File: src/rtl/rf_pkg.sv
// Shared definitions for the register-file transfer sequencer: op codes,
// register indices and the sequencer state encoding.
package rf_pkg;

  typedef enum logic [1:0] {
    OP_MOV = 2'b00,
    OP_LDI = 2'b01,
    OP_SWP = 2'b10,
    OP_CLR = 2'b11
  } op_e;

  localparam logic [2:0] REG_A = 3'd0;
  localparam logic [2:0] REG_B = 3'd1;
  localparam logic [2:0] REG_C = 3'd2;
  localparam logic [2:0] REG_D = 3'd3;
  localparam logic [2:0] REG_F = 3'd4;
  localparam int REG_COUNT = 5;

  typedef enum logic [2:0] {
    ST_IDLE,
    ST_RD0,
    ST_RD1,
    ST_WR0,
    ST_WR1,
    ST_FAIL
  } state_e;

endpackage

File: src/rtl/rf_sel_decode.sv
// Register index to one-hot select decoder; vld flags indices that name
// an existing register.
module rf_sel_decode
  import rf_pkg::*;
(
  input  logic [2:0]           idx,
  output logic [REG_COUNT-1:0] sel,
  output logic                 vld
);

  always_comb begin
    sel = '0;
    vld = 1'b1;
    case (idx)
      REG_A:   sel = 5'b00001;
      REG_B:   sel = 5'b00010;
      REG_C:   sel = 5'b00100;
      REG_D:   sel = 5'b01000;
      REG_F:   sel = 5'b10000;
      default: vld = 1'b0;
    endcase
  end

endmodule

File: src/rtl/rf_seq.sv
// Transfer sequencer: accepts one MOV/LDI/SWP/CLR request at a time and
// drives register-file selects, strobes and write data from registered outputs.
module rf_seq
  import rf_pkg::*;
#(
  parameter int WIDTH = 8
) (
  input  logic             clk,
  input  logic             rst,
  input  logic             req_valid,
  output logic             req_ready,
  input  logic [1:0]       req_op,
  input  logic [2:0]       req_dst,
  input  logic [2:0]       req_src,
  input  logic [WIDTH-1:0] req_imm,
  output logic             rf_as,
  output logic             rf_bs,
  output logic             rf_cs,
  output logic             rf_ds,
  output logic             rf_fs,
  output logic             rf_re,
  output logic             rf_we,
  output logic [WIDTH-1:0] rf_d,
  input  logic [WIDTH-1:0] rf_p,
  input  logic [WIDTH-1:0] rf_fo,
  output logic             done,
  output logic             err
);

  state_e                 state_q, state_d;
  op_e                    op_q, op_d;
  logic [2:0]             dst_q, dst_d, src_q, src_d;
  logic [WIDTH-1:0]       imm_q, imm_d, t0_q, t0_d, t1_q, t1_d, wd_q, wd_d;
  logic [REG_COUNT-1:0]   sel_q, sel_d, dst_sel, src_sel;
  logic                   re_q, re_d, we_q, we_d, done_q, done_d, err_q, err_d;
  logic                   dst_vld, src_vld, accept, src_used;

  assign accept = (state_q == ST_IDLE) && req_valid;

  always_comb begin
    op_d  = op_q;
    dst_d = dst_q;
    src_d = src_q;
    imm_d = imm_q;
    if (accept) begin
      op_d  = op_e'(req_op);
      dst_d = req_dst;
      src_d = req_src;
      imm_d = req_imm;
    end
  end

  // The same decoders validate a fresh request and drive the active select.
  rf_sel_decode u_dst_dec (.idx(dst_d), .sel(dst_sel), .vld(dst_vld));
  rf_sel_decode u_src_dec (.idx(src_d), .sel(src_sel), .vld(src_vld));

  always_comb begin
    state_d  = state_q;
    t0_d     = t0_q;
    t1_d     = t1_q;
    done_d   = 1'b0;
    err_d    = 1'b0;
    src_used = (op_d == OP_MOV) || (op_d == OP_SWP);
    case (state_q)
      ST_IDLE: begin
        if (accept) begin
          if (!dst_vld || (src_used && !src_vld)) state_d = ST_FAIL;
          else if (src_used)                      state_d = ST_RD0;
          else                                    state_d = ST_WR0;
        end
      end
      ST_RD0: begin
        t0_d    = (src_q == REG_F) ? rf_fo : rf_p;
        state_d = (op_q == OP_SWP) ? ST_RD1 : ST_WR0;
      end
      ST_RD1: begin
        t1_d    = (dst_q == REG_F) ? rf_fo : rf_p;
        state_d = ST_WR0;
      end
      ST_WR0: begin
        if (op_q == OP_SWP) begin
          state_d = ST_WR1;
        end else begin
          state_d = ST_IDLE;
          done_d  = 1'b1;
        end
      end
      ST_WR1: begin
        state_d = ST_IDLE;
        done_d  = 1'b1;
      end
      ST_FAIL: begin
        state_d = ST_IDLE;
        err_d   = 1'b1;
      end
      default: state_d = ST_IDLE;
    endcase
  end

  // Outputs are decoded from the next state so they register alongside it.
  always_comb begin
    sel_d = '0;
    re_d  = 1'b0;
    we_d  = 1'b0;
    wd_d  = '0;
    case (state_d)
      ST_RD0: begin
        sel_d = src_sel;
        re_d  = 1'b1;
      end
      ST_RD1: begin
        sel_d = dst_sel;
        re_d  = 1'b1;
      end
      ST_WR0: begin
        sel_d = dst_sel;
        we_d  = 1'b1;
        case (op_d)
          OP_MOV, OP_SWP: wd_d = t0_d;
          OP_LDI:         wd_d = imm_d;
          default:        wd_d = '0;
        endcase
      end
      ST_WR1: begin
        sel_d = src_sel;
        we_d  = 1'b1;
        wd_d  = t1_d;
      end
      default: ;
    endcase
  end

  always_ff @(posedge clk or negedge rst) begin
    if (!rst) begin
      state_q <= ST_IDLE;
      op_q    <= OP_MOV;
      dst_q   <= '0;
      src_q   <= '0;
      imm_q   <= '0;
      t0_q    <= '0;
      t1_q    <= '0;
      sel_q   <= '0;
      re_q    <= 1'b0;
      we_q    <= 1'b0;
      wd_q    <= '0;
      done_q  <= 1'b0;
      err_q   <= 1'b0;
    end else begin
      state_q <= state_d;
      op_q    <= op_d;
      dst_q   <= dst_d;
      src_q   <= src_d;
      imm_q   <= imm_d;
      t0_q    <= t0_d;
      t1_q    <= t1_d;
      sel_q   <= sel_d;
      re_q    <= re_d;
      we_q    <= we_d;
      wd_q    <= wd_d;
      done_q  <= done_d;
      err_q   <= err_d;
    end
  end

  assign req_ready = (state_q == ST_IDLE);
  assign rf_as     = sel_q[0];
  assign rf_bs     = sel_q[1];
  assign rf_cs     = sel_q[2];
  assign rf_ds     = sel_q[3];
  assign rf_fs     = sel_q[4];
  assign rf_re     = re_q;
  assign rf_we     = we_q;
  assign rf_d      = wd_q;
  assign done      = done_q;
  assign err       = err_q;

endmodule

File: config.mk
export PLATFORM = asap7
export DESIGN_NAME = rf_seq
export DESIGN_NICKNAME = d
export VERILOG_FILES = /design/src/rtl/rf_pkg.sv /design/src/rtl/rf_sel_decode.sv /design/src/rtl/rf_seq.sv
export SDC_FILE = /design/constraint.sdc
export NUM_CORES = 1
export LEC_CHECK = 0
export BUFFER_PORTS_ARGS = -buffer_cell BUFx2_ASAP7_75t_R
export CELL_PAD_IN_SITES_DETAIL_PLACEMENT = 0
export CELL_PAD_IN_SITES_GLOBAL_PLACEMENT = 1
export CORE_AREA = 3 3 12.4 12.6
export CORNER = BC
export DETAILED_ROUTE_END_ITERATION = 10
export DIE_AREA = 0 0 15.4 15.6
export PLACE_DENSITY_LB_ADDON = 0.12
export SKIP_CTS_REPAIR_TIMING = 1
export SLEW_MARGIN = 20
export SYNTH_ARGS = -nofsm -noshare
export SYNTH_HDL_FRONTEND = slang
export SYNTH_SLANG_ARGS = --single-unit
File: constraint.sdc
# times in ps, capacitances in fF
create_clock -name clk -period 350 [get_ports clk]
set_input_delay 35 -clock clk [delete_from_list [all_inputs] [get_ports clk]]
set_output_delay 35 -clock clk [all_outputs]
set_load 2 [all_outputs]
# --- Word-level counts from Yosys, hierarchy flattened ---
# Index checks and enable logic that the tools add are counted.
# W data, S select, Z words.
op_classes:
  n_addsub: 0
  mul: 0
  n_div: 0
  n_lt_le_gt_ge: 0
  eq_ne: 22
  shift: 0
  n_mux: 26
  n_bitwise: 0
  reduce_logical: 17
op_table:
  columns: ["op", "n"]
  rows:
  - ["$pmux W5 S5", 2]
  - ["$mux W8", 5]
  - ["$pmux W8 S2", 2]
  - ["$eq A3 B2 Y1 const B", 8]
  - ["$eq A3 B3 Y1 const B", 7]
  - ["$mux W3", 5]
  - ["$eq A3 B1 Y1 const B", 4]
  - ["$pmux W3 S4", 1]
  - ["$pmux W5 S2", 1]
  - ["$reduce_or A2 Y1", 5]
  - ["$reduce_or A5 Y1", 2]
  - ["$logic_not A3 Y1", 3]
  - ["$mux W1", 7]
  - ["$eq A2 B2 Y1 const B", 2]
  - ["$mux W2", 2]
  - ["$eq A2 B1 Y1 const B", 1]
  - ["$logic_and A1 B1 Y1", 2]
  - ["$logic_not A1 Y1", 2]
  - ["$logic_not A2 Y1", 1]
  - ["$logic_or A1 B1 Y1", 2]
  - ["$pmux W1 S2", 1]
totals:
  reg_bits: 52
  latchBits: 0
  mem_bits_rw: 0
  mem_bits_ro: 0
  input_bits: 35
  memories: 0

# --- Logic depth before layout (Yosys ltp) ---
# Gate-level depths: netlist (run 1).
logic_depth:
  depth_word: 15
  depth_mapped: 8

# --- Cells and area by module ---
# From an unflattened synthesis (run 1), not the netlist that was laid out.
unflattened:
  hier_cells: 258
  area_unflattened_um2: 39.381
modules_own_cells:
  columns: ["module", "n_inst", "cells_per_inst", "area_each_um2"]
  rows:
  - ["rf_seq", 1, 238, 37.718]
  - ["rf_sel_decode", 2, 10, 0.831]

# --- Worst setup path after synthesis (run 1) ---
# Ideal clock, no wire load.
synth_path:
  kind: "reg2reg"
  start: "register state_q[2]"
  end: "register sel_q[2]"
  setup_ps: 14.9
  arrival_time_ps: 200.8
  slack_ps: 134.4
  stages_incl_launch_ff: 8
  path_buffers: 1
  synth_period_minus_slack_ps: 215.6
  cell_sequence: "DFFASRHQNx1 -> AND4x2 -> BUFx6f -> NAND2x2 -> OA21x2 -> AO221x2 -> OAI21x1 -> AO33x2"
synth_via:
  elab_chain_cells: 15
synth_rtl:
  columns: ["item", "line_no", "rtl"]
  rows:
  - ["from (decl)", "rf_seq.sv:30", "state_e state_q, state_d;"]
  - ["from (signal assigned)", "rf_seq.sv:149", "state_q <= state_d;"]
  - ["$logic_not A3 Y1", "rf_seq.sv:38, rf_seq.sv:64", null]
  - ["$logic_and A1 B1 Y1", "rf_seq.sv:38", "assign accept = (state_q == ST_IDLE) && req_valid;"]
  - ["$mux W3", "rf_seq.sv:45", "if (accept) begin"]
  - ["$eq A3 B1 Y1, or another cell as far along", "rf_sel_decode.sv:14", "case (idx)"]
  - ["$reduce_or A5 Y1 (no source line)", null, null]
  - ["$mux W1", "rf_sel_decode.sv:14", null]
  - ["$logic_not A1 Y1", "rf_seq.sv:67", "if (!dst_vld || (src_used && !src_vld)) state_d = ST_FAIL;"]
  - ["$logic_and A1 B1 Y1", "rf_seq.sv:67", null]
  - ["$logic_or A1 B1 Y1", "rf_seq.sv:67", null]
  - ["$mux W3", "rf_seq.sv:67", null]
  - ["$mux W3", "rf_seq.sv:66", "if (accept) begin"]
  - ["$pmux W3 S4", "rf_seq.sv:64", "case (state_q)"]
  - ["$eq A3 B2 Y1, or another cell as far along", "rf_seq.sv:106", "case (state_d)"]
  - ["$reduce_or A2 Y1 (no source line)", null, null]
  - ["$pmux W5 S2 *", "rf_seq.sv:106", null]
  - ["net sel_d[2]", "rf_seq.sv:34", "logic [REG_COUNT-1:0] sel_q, sel_d, dst_sel, src_sel;"]
  - ["to (signal assigned)", "rf_seq.sv:156", "sel_q <= sel_d;"]
  - ["to (decl)", "rf_seq.sv:34", null]
# Mark *: on every way through the listed nets, which the timed path passes. The rest lies on a longest branch.

# --- Worst setup path after layout (run 1) ---
layout_path:
  start: "register state_q[2]"
  end: "register wd_q[1] (netlist: rf_d[1])"
layout_lines:
  columns: ["item", "line_no", "rtl"]
  rows:
  - ["$eq A3 B1 Y1", "rf_seq.sv:64", null]
  - ["$mux W8", "rf_seq.sv:64", null]
  - ["net t0_d[1]", "rf_seq.sv:33", "logic [WIDTH-1:0] imm_q, imm_d, t0_q, t0_d, t1_q, t1_d, wd_q, wd_d;"]
  - ["$pmux W8 S2", "rf_seq.sv:118", "case (op_d)"]
  - ["$pmux W8 S2", "rf_seq.sv:106", null]
  - ["net wd_d[1]", "rf_seq.sv:33", null]
  - ["to (signal assigned)", "rf_seq.sv:159", "wd_q <= wd_d;"]
  - ["to (decl)", "rf_seq.sv:33", null]
# The timed path passes the listed nets, and every way through them passes these cells.

==> summary.txt, run 1 <==
status = finished, final reports clean
crit path kind = flip-flop to flip-flop
vias in the first global route = 2,459
sequential cell area = 19.7 µm²
Longest Clk Path Bufs = 2
PwrDens = 24,700 nW/µm²
leak pwr = 20.7 nW
Syn Area/Cell = 0.154 µm²
DR pass1 iterations = 5
drt drc = 0
cts bufs inserted = 5
Reg clk slew, reported paths = 35 ps
CP bufs+invs = 1
# diodes = 0
Die Y = 15.6 µm
first-pass GRT wire length = 1380 µm
CTS root buffer = BUFx2
crit-path cells = INVx2 -> OR3x1 -> AOI21x1 -> AOI22x1 -> AO22x1 -> AO32x1
Syn Inst Count = 250
Total Wirelength = 879 µm
Die Width = 15.4 µm
GR Overflow Total = 0
Worst Skew = 4.97 ps
DRT iter0 DRCs = 56
area delta synth->final = 19.8%
DP HPWL = 683 µm
Worst VDD drop = 4130 µV
synthesized area = 38.4 µm²
post-route ant nets = 0
setup_tns = 0 ps
fillers = 475
Row Count = 34
largest net degree at the start of global routing = 53
H-tree levels = 2
critical path's top delay family = compound AO/OA/AOI/OAI gates
post-place setup slack = 103 ps
Placeable Area = 85.8 µm²
Seq/Total Area, Yosys = 51.3%
type of the most critical hold path = input pin to flip-flop
I/O Buffers = 52
fmax = 3.95 GHz
I/O Pins = 53
max-slew violations = 0
total track usage = 4.42%
nets@finish = 386
max incr delay on CP = 73 ps
Worst-Margin Slew = 179 ps
layout cell share with drive strength beyond 1 = 32.8%
Final Critical Period = 253 ps
Vias = 2,733
register-to-register path setup slack = 97 ps
Final setup viols = 0
CP arrival = 294 ps
final setup margin = 97.1 ps
maximum net fanout on the critical path = 17
Slew HR = 44.1%
Clock Latency Late Sink = 43 ps
max_cap viols = 0
Die Area = 240 µm²
routed vias/inst = 6.52
Yosys cell types = 32
clock sinks = 52
final worst-path cycle share = 72.3%
flop and latch count out of synthesis = 52
footprint of the multi-input gates = 16.2 µm²
final number of hold-violating endpoints = 0
initial core utilization = 44.8%
DR WL/cell = 2.10 µm
worst path required time = 391 ps
CTS tree = done
CP max-delay cell = OR3x1
Worst setup SP type = flip-flop
RSZ-0062 raised after global routing = false
GPL Wtd Cong = 0.557
yosys warns = 1
critical path capture point type = flip-flop
## cell usage after synthesis
cell | instances | share of area [%]
DFFASRHQNx1 | 52 | 51
NAND2x1 | 33 | 7.5
INVx1 | 29 | 3.3
OA21x2 | 23 | 6.1
AO21x1 | 12 | 2.7
AO32x1 | 12 | 3.6
AND2x2 | 10 | 2.3
AO22x1 | 8 | 2.7
AOI21x1 | 8 | 2.4
AOI22x1 | 8 | 3.0
OR2x2 | 8 | 1.8
AND3x1 | 6 | 1.4
OR3x1 | 6 | 1.4
BUFx2 | 5 | 0.95
OAI21x1 | 5 | 1.5
BUFx6f | 3 | 1.1
NOR2x1 | 3 | 0.68
OA211x2 | 3 | 0.91
INVx2 | 2 | 0.30
NAND2x2 | 2 | 0.76
AND2x4 | 1 | 0.38
AND3x4 | 1 | 0.53
AND4x1 | 1 | 0.27
AND4x2 | 1 | 0.30
AO21x2 | 1 | 0.27
AO221x2 | 1 | 0.42
AO33x2 | 1 | 0.38
BUFx12f | 1 | 0.68
INVx3 | 1 | 0.19
NOR2x2 | 1 | 0.38
OR4x1 | 1 | 0.27
TIEHIx1 | 1 | 0.11
## path summary, 6_finish.rpt
| kind | cells past startpoint | startpoint | endpoint |
|---|---|---|---|
| max in group asynchronous | 1 | rst | imm_q[4]$_DFF_PN0_ |
| setup reg to reg | 6 | state_q[2]$_DFF_PN0_ | rf_d[1]$_DFF_PN0_ |
| hold / removal | 2 | req_imm[5] | imm_q[5]$_DFF_PN0_ |
| setup / recovery | 6 | state_q[2]$_DFF_PN0_ | rf_d[1]$_DFF_PN0_ |
| hold reg to reg | 1 | t0_q[7]$_DFF_PN0_ | t0_q[7]$_DFF_PN0_ |
| min in group asynchronous | 1 | rst | rf_re$_DFF_PN0_ |
## cell type report
cell class              count  area share (%)
repair buffers             52            8.23
clock buffers               7            1.46
flip-flops and latches     52            42.8
inverters                  32            3.17
multi-input cells         156            35.1
well taps                  68            4.31
tie cells                  52            4.94
## cell usage in the layout (no fill, tap or decap)
master,count
BUFx2,58
DFFASRHQNx1,52
TIEHIx1,52
NAND2x1,33
INVx1,29
OA21x2,23
AO21x1,12
AO32x1,12
AND2x2,10
OR2x2,8
AOI21x1,8
AOI22x1,8
AO22x1,8
AND3x1,6
OR3x1,6
OAI21x1,5
NOR2x1,3
OA211x2,3
NAND2x2,2
INVx2,2
AND3x4,1
AND4x2,1
INVx3,1
AND2x4,1
AO21x2,1
AND4x1,1
AO221x2,1
NOR2x2,1
OR4x1,1
AO33x2,1
BUFx12,1
## state kept, by name, indices dropped and copies added, names as in the netlist
register	count
imm_q	8
rf_d	8
t0_q	8
t1_q	8
sel_q	5
dst_q	3
src_q	3
state_q	3
op_q	2
done	1
err	1
rf_re	1
rf_we	1
## metal layers
metal / track usage (%) / vias up / routed length (µm)
M7: 0 / - / 0
M5: 1.63 / 2 / 46
M6: 0 / 0 / 0
M1: - / 1005 / -
M3: 7.98 / 183 / 394
M2: 9.85 / 1507 / 332
M4: 2.22 / 36 / 105
## through the flow
stage | total power [mW] | hold WS [ps] | instances | cell area [µm²] | util [%]
3_3_place_gp | 1.03 | 36.1 | 412 | 45.4 | 52.9
2_1_floorplan | 0.952 | 18.1 | 301 | 40.7 | -
6_report | 1.14 | 3.67 | 419 | 46.1 | 53.7
5_1_grt | 1.18 | 1.87 | 419 | 46.1 | 53.7
4_1_cts | 1.14 | 3.72 | 419 | 46.1 | 53.7
3_5_place_dp | 1.03 | 36.6 | 412 | 45.4 | 52.9
## logic make-up after synthesis
kind of cell           count (synthesis)  share of synthesized area [%]
AO/OA/AOI/OAI                         82                           24.2
buffers and inverters                 41                           6.56
flip-flops                            52                           51.3
other                                  1                          0.114
AND/OR/NAND/NOR                       74                           17.9
## power by group
| group | internal [mW] | leakage, nW | switching [mW] |
|---|---|---|---|
| Combinational | 0.276 | 14.1 | 0.329 |
| Clock | 0.0426 | 0.489 | 0.0679 |
| Sequential | 0.362 | 6.07 | 0.0588 |
Note: power is estimated with default switching activity, not from simulation.
==> run 2: changes to the inputs <==
Settings changed: ABC_AREA set to 1, CORE_AREA 3 3 12.4 12.6 to 3 3 12.8 13, DIE_AREA 0 0 15.4 15.6 to 0 0 15.8 16.
Clock period 350 ps to 240 ps, I/O delays scaled along.
==> summary.txt, run 2 <==
DRT iter0 DRCs = 83 (+48%)
dpl cells = 480 (+17%)
I/O Buffers = 52 (unchanged)
Worst Skew = 4.82 ps (-0.150 ps)
Crit path depth = 10 (+4)
layout cell share with drive strength beyond 1 = 30.7% (-2.0 points)
max-slew violations = 0 (unchanged)
fmax = 4.29 GHz (+8.5%)
Die Area = 253 µm² (+5.2%)
Die Width = 15.8 µm (+2.6%)
type of the most critical hold path = input pin to asynchronous set/reset pin
yosys warns = 1 (unchanged)
critical path capture point type = flip-flop
Worst setup SP type = flip-flop
flop and latch count out of synthesis = 52 (unchanged)
commonest cells after routing, fill and taps aside = BUFx2, DFFASRHQNx1, TIEHIx1
Row Count = 36 (+5.9%)
Syn Inst Count = 296 (+18%)
top cell type by total area after synthesis = DFFASRHQNx1
max incr delay on CP = 54 ps (-18 ps)
Tot Pwr = 2.09 mW (+84%)
# diodes = 0 (unchanged)
nets@finish = 480 (+24%)
Final Critical Period = 233 ps (-19.8 ps)
CP arrival = 263 ps (-31 ps)
routed vias/inst = 5.97 (-8.4%)
R2R cell count = 10 (+4)
H-tree levels = 2 (unchanged)
clock sinks = 52 (unchanged)
Syn Area/Cell = 0.142 µm² (-7.7%)
DR pass1 iterations = 3 (-2)
Worst-Margin Slew = 182 ps (+3.47 ps)
Die Y = 16 µm (+2.6%)
worst path required time = 270 ps (-121 ps)
PwrDens = 38,500 nW/µm² (+56%)
synth cell count leaders = DFFASRHQNx1, AO21x1, INVx1
I/O Pins = 53 (unchanged)
max_cap viols = 0 (unchanged)
GR Overflow Total = 0 (unchanged)
leak pwr = 25.4 nW (+23%)
Total Wirelength = 970 µm (+10%)
Slew HR = 43.0% (-1.1 points)
cts bufs inserted = 5 (unchanged)
CP bufs+invs = 2 (+1)
Final setup viols = 0 (unchanged)
Vias = 3,095 (+13%)
first-pass GRT wire length = 1480 µm (+7.7%)
internal power = 1.11 mW (+64%)
post-route insts no fill = 518 (+24%)
Final Core Density = 57.2% (+3.5 points)
vias in the first global route = 2,754 (+12%)
synthesized area = 42.0 µm² (+9.3%)
register share of total power = 27.5% (-9.6 points)
maximum net fanout on the critical path = 8 (-9)
drt drc = 0 (unchanged)
Net Sw Power = 0.980 mW (+120%)
DP HPWL = 780 µm (+14%)
final worst-path cycle share = 97.1% (+25 points)
DR WL/cell = 1.87 µm (-11%)
post-route ant nets = 0 (unchanged)
area delta synth->final = 29.3%
Logic pwr share = 64.0% (+11 points)
Placeable Area = 95.0 µm² (+11%)
CP max-delay cell = DFFASRHQNx1
Worst VDD drop = 9140 µV (+120%)
most common cell in the netlist = DFFASRHQNx1
largest net degree at the start of global routing = 53 (unchanged)
top cells by area, synth = DFFASRHQNx1, AO21x1, OAI21x1
final number of hold-violating endpoints = 0 (unchanged)
GPL Wtd Cong = 0.558 (+0.23%)
Yosys top cell area share = 46.9% (-4.4 points)
Async SR Flop Fraction = 100% (unchanged)
Reg clk slew, reported paths = 36 ps (about the same)
clock power share = 8.5% (-1.2 points)
critical path's top delay family = simple AND/OR/NAND/NOR gates
CTS root buffer = BUFx2
Seq/Total Area, Yosys = 46.9% (-4.4 points)
RSZ-0062 raised after global routing = true
post-place setup slack = 4.60 ps (-98.1 ps)
initial core utilization = 44.2% (-0.59 points)
total track usage = 4.55% (+0.13 points)
sw frac = 46.8% (+6.8 points)
crit-path cells = NAND2x2 -> NOR2x2 -> NAND2x2 -> BUFx3 -> BUFx3 -> AND2x2 -> AO21x1 -> NOR2x2 -> AOI22x1 -> OAI21x1
CTS tree = done
Clock Latency Late Sink = 45 ps (+2 ps)
Longest Clk Path Bufs = 2 (unchanged)
final setup margin = 6.88 ps (-90.2 ps)
dominant synthesized flop cell = DFFASRHQNx1
most common cell after layout, fill and taps aside = BUFx2
status = finished, final reports clean
Yosys cell types = 26 (-19%)
crit path kind = flip-flop to flip-flop
==> run 2: changes by cell type after synthesis, sizes merged, moves of 9 or more <==
| cell | change |
|---|---|
| AO21 | +32 |
| OAI21 | +23 |
| AO32 | -12 |
| INV | +14 |
| AND2 | -9 |
| OA21 | -13 |
| NOR2 | +24 |
==> run 2: layout make-up <==
class	count	area [µm²]
multi-input combinational	188	19.3
sequential	52	19.7
tap	72	2.10
fill	544	40.7
timing repair buffer	100	7.79
clock buffer	6	0.598
inverter	46	2.13
clock inverter	2	0.408
tie	52	2.27
==> run 2: kinds of logic after synthesis <==
logic type	after synthesis	synth area share, %
other	1	0.104
flip-flops	52	46.9
buffers and inverters	55	7.46
AO/OA/AOI/OAI	97	24.0
AND/OR/NAND/NOR	91	21.5
==> run 2: stage by stage <==
stage               area [µm²]  TNS (ps)  hold slack [ps]
global route              54.3     -21.0            0.352
detailed placement        50.8         0             43.7
finish                    54.3         0            0.963
CTS                       51.8     -16.7            -10.0
global placement          50.8         0             43.3
floorplan                 44.3      -211             7.10
==> run 2: worst register-to-register path: cells and delay by family (launching register included) <==
family,cells,stage delay [ps]
buffers and inverters,2,37
and+or+nand+nor,5,73
AOI/OAI and AO/OA,3,56
DFF,1,54
==> run 2: final timing paths <==
check,slack [ps],endpoint,from
worst max-delay path,7,rf_d[7]$_DFF_PN0_,state_q[2]$_DFF_PN0_
worst min-delay path,1,t1_q[5]$_DFF_PN0_,rst
worst max register to register,7,rf_d[7]$_DFF_PN0_,state_q[2]$_DFF_PN0_
worst min register to register,49,t1_q[3]$_DFF_PN0_,t1_q[3]$_DFF_PN0_
max in group asynchronous,193,t0_q[7]$_DFF_PN0_,rst
min in group clk,3,imm_q[6]$_DFF_PN0_,req_imm[6]
==> run 2: routing by layer <==
layer / GRT usage (%) / wire length, µm / up-vias
M1: - / - / 1213
M2: 10.2 / 348 / 1664
M3: 7.85 / 439 / 169
M4: 1.99 / 109 / 49
M5: 2.41 / 73 / 0
M6: 0 / 0 / 0
M7: 0 / 0 / -
==> run 2: power by group through the flow <==
stage	sequential (mW)	combinational (mW)	clock, mW
2_1_floorplan	0.582	1.05	0
4_1_cts	0.576	1.28	0.181
3_3_place_gp	0.584	1.27	0
3_5_place_dp	0.586	1.27	0
5_1_grt	0.584	1.41	0.190
6_report	0.575	1.34	0.178
==> run 3: changes to the inputs <==
Settings changed: BUFFER_PORTS_ARGS -buffer_cell BUFx2_ASAP7_75t_R to -buffer_cell BUFx4_ASAP7_75t_R.
==> summary.txt, run 3 (synthesized netlist as in run 2, its figures left out) <==
status = finished, final reports clean
critical path's top delay family = simple AND/OR/NAND/NOR gates
Worst Skew = 5.38 ps (+0.560 ps)
max_cap viols = 0 (unchanged)
vias in the first global route = 2,720 (-1.2%)
DRT iter0 DRCs = 106 (+28%)
max incr delay on CP = 54 ps (about the same)
Clock Latency Late Sink = 44 ps (about the same)
final worst-path cycle share = 97.2% (about the same)
post-route insts no fill = 509 (-1.7%)
Placed Area = 52.2 µm² (+2.9%)
post-place setup slack = 3.58 ps (-1.02 ps)
setup_tns = 0 ps (unchanged)
first-pass GRT wire length = 1440 µm (-2.8%)
Worst setup SP type = flip-flop
RSZ-0062 raised after global routing = false
crit path kind = flip-flop to flip-flop
largest net degree at the start of global routing = 53 (unchanged)
fmax = 4.29 GHz (about the same)
# diodes = 0 (unchanged)
routed vias/inst = 5.95 (-0.34%)
dpl cells = 480 (unchanged)
wl on M2 = 370 µm (+6.3%)
area delta synth->final = 30.2%
type of the most critical hold path = input pin to flip-flop
crit-path cells = NAND2x2 -> NOR2x2 -> NAND2x2 -> NAND2x1 -> NAND2x1 -> NAND2x1 -> AOI21x1 -> AOI21x1 -> INVx5 -> NAND2x2 -> OAI21x1
Final Core Density = 57.6% (+0.43 points)
layout cell share with drive strength beyond 1 = 29.1% (-1.7 points)
CP bufs+invs = 1 (-1)
CTS tree = done
fillers = 551 (+1.3%)
max-slew violations = 0 (unchanged)
final setup margin = 6.70 ps (-0.186 ps)
CP arrival = 263 ps (about the same)
GR Overflow Total = 0 (unchanged)
final hold slack = 3.65 ps (+2.69 ps)
I/O Pins = 53 (unchanged)
M3 wire length = 427 µm (-2.7%)
PwrDens = 37,800 nW/µm² (-1.8%)
Die Y = 16 µm (unchanged)
Vias = 3,031 (-2.1%)
sequential cell area = 19.7 µm² (unchanged)
Tot Pwr = 2.07 mW (-1.1%)
final number of hold-violating endpoints = 0 (unchanged)
H-tree levels = 2 (unchanged)
Total Wirelength = 961 µm (-0.93%)
maximum net fanout on the critical path = 8 (unchanged)
Placeable Area = 95.0 µm² (unchanged)
nets@finish = 471 (-1.9%)
total track usage = 4.43% (-0.12 points)
Reg clk slew, reported paths = 36 ps (about the same)
GPL Wtd Cong = 0.557 (-0.29%)
leak pwr = 26.4 nW (+4.1%)
critical path capture point type = flip-flop
DR WL M4 = 94 µm (-14%)
Worst VDD drop = 10,300 µV (+13%)
DR pass1 iterations = 4 (+1)
Die Area = 253 µm² (unchanged)
post-route ant nets = 0 (unchanged)
cts bufs inserted = 5 (unchanged)
I/O Buffers = 52 (unchanged)
CTS root buffer = BUFx2
footprint of the multi-input gates = 19.4 µm² (+0.45%)
Slew HR = 67.8% (+25 points)
worst path required time = 270 ps (about the same)
Final setup viols = 0 (unchanged)
Final Critical Period = 233 ps (+0.186 ps)
CP max-delay cell = DFFASRHQNx1
Longest Clk Path Bufs = 2 (unchanged)
DR WL/cell = 1.89 µm (+0.82%)
initial core utilization = 44.2% (unchanged)
Worst-Margin Slew = 103 ps (-79.4 ps)
design area = 54.7 µm² (+0.75%)
commonest cells after routing, fill and taps aside = DFFASRHQNx1, TIEHIx1, BUFx4
clock sinks = 52 (unchanged)
drt drc = 0 (unchanged)
Die Width = 15.8 µm (unchanged)
DP HPWL = 770 µm (-1.3%)
Row Count = 36 (unchanged)
## run 3: cell count changes in the layout (fill, tap and decap cells not counted), sizes merged
cell,before,now
BUF,106,96
CKINVDC,1,0
INV,47,48
NAND2,35,36
## run 3: cell type report
cell class | count | share of cell area (%)
Multi-Input combinational cell | 189 | 35.5
Clock buffer | 6 | 0.799
Timing Repair Buffer | 90 | 15.5
Sequential cell | 52 | 36.0
Clock inverter | 2 | 0.346
Tap cell | 72 | 3.83
Tie cell | 52 | 4.15
Inverter | 46 | 3.89
## run 3: path summary, 6_finish.rpt
check | cells past startpoint | to | slack, ps | from
setup / recovery | 11 | rf_d[1]$_DFF_PN0_ | 7 | state_q[2]$_DFF_PN0_
hold / removal | 3 | src_q[1]$_DFF_PN0_ | 4 | req_src[1]
setup reg to reg | 11 | rf_d[1]$_DFF_PN0_ | 7 | state_q[2]$_DFF_PN0_
hold reg to reg | 2 | t1_q[3]$_DFF_PN0_ | 49 | t1_q[3]$_DFF_PN0_
max in group asynchronous | 4 | t1_q[6]$_DFF_PN0_ | 182 | rst
min in group asynchronous | 3 | t0_q[1]$_DFF_PN0_ | 7 | rst
## run 3: worst min-delay path: stages
cell     delay, ps
BUFx4           17
NAND3x1         11
NAND2x1         12
## run 3: layer usage
metal	vias up	track usage [%]	part of all wire, %
M7	-	0	0
M6	0	0	0
M5	0	2.19	7.3
M4	43	1.85	9.8
M3	151	7.76	44
M2	1641	10.0	39
M1	1196	-	-
## run 3: power by group
part	internal (mW)	switching (mW)
Combinational	0.554	0.794
Sequential	0.504	0.0693
Clock	0.0410	0.109
Total	1.10	0.972
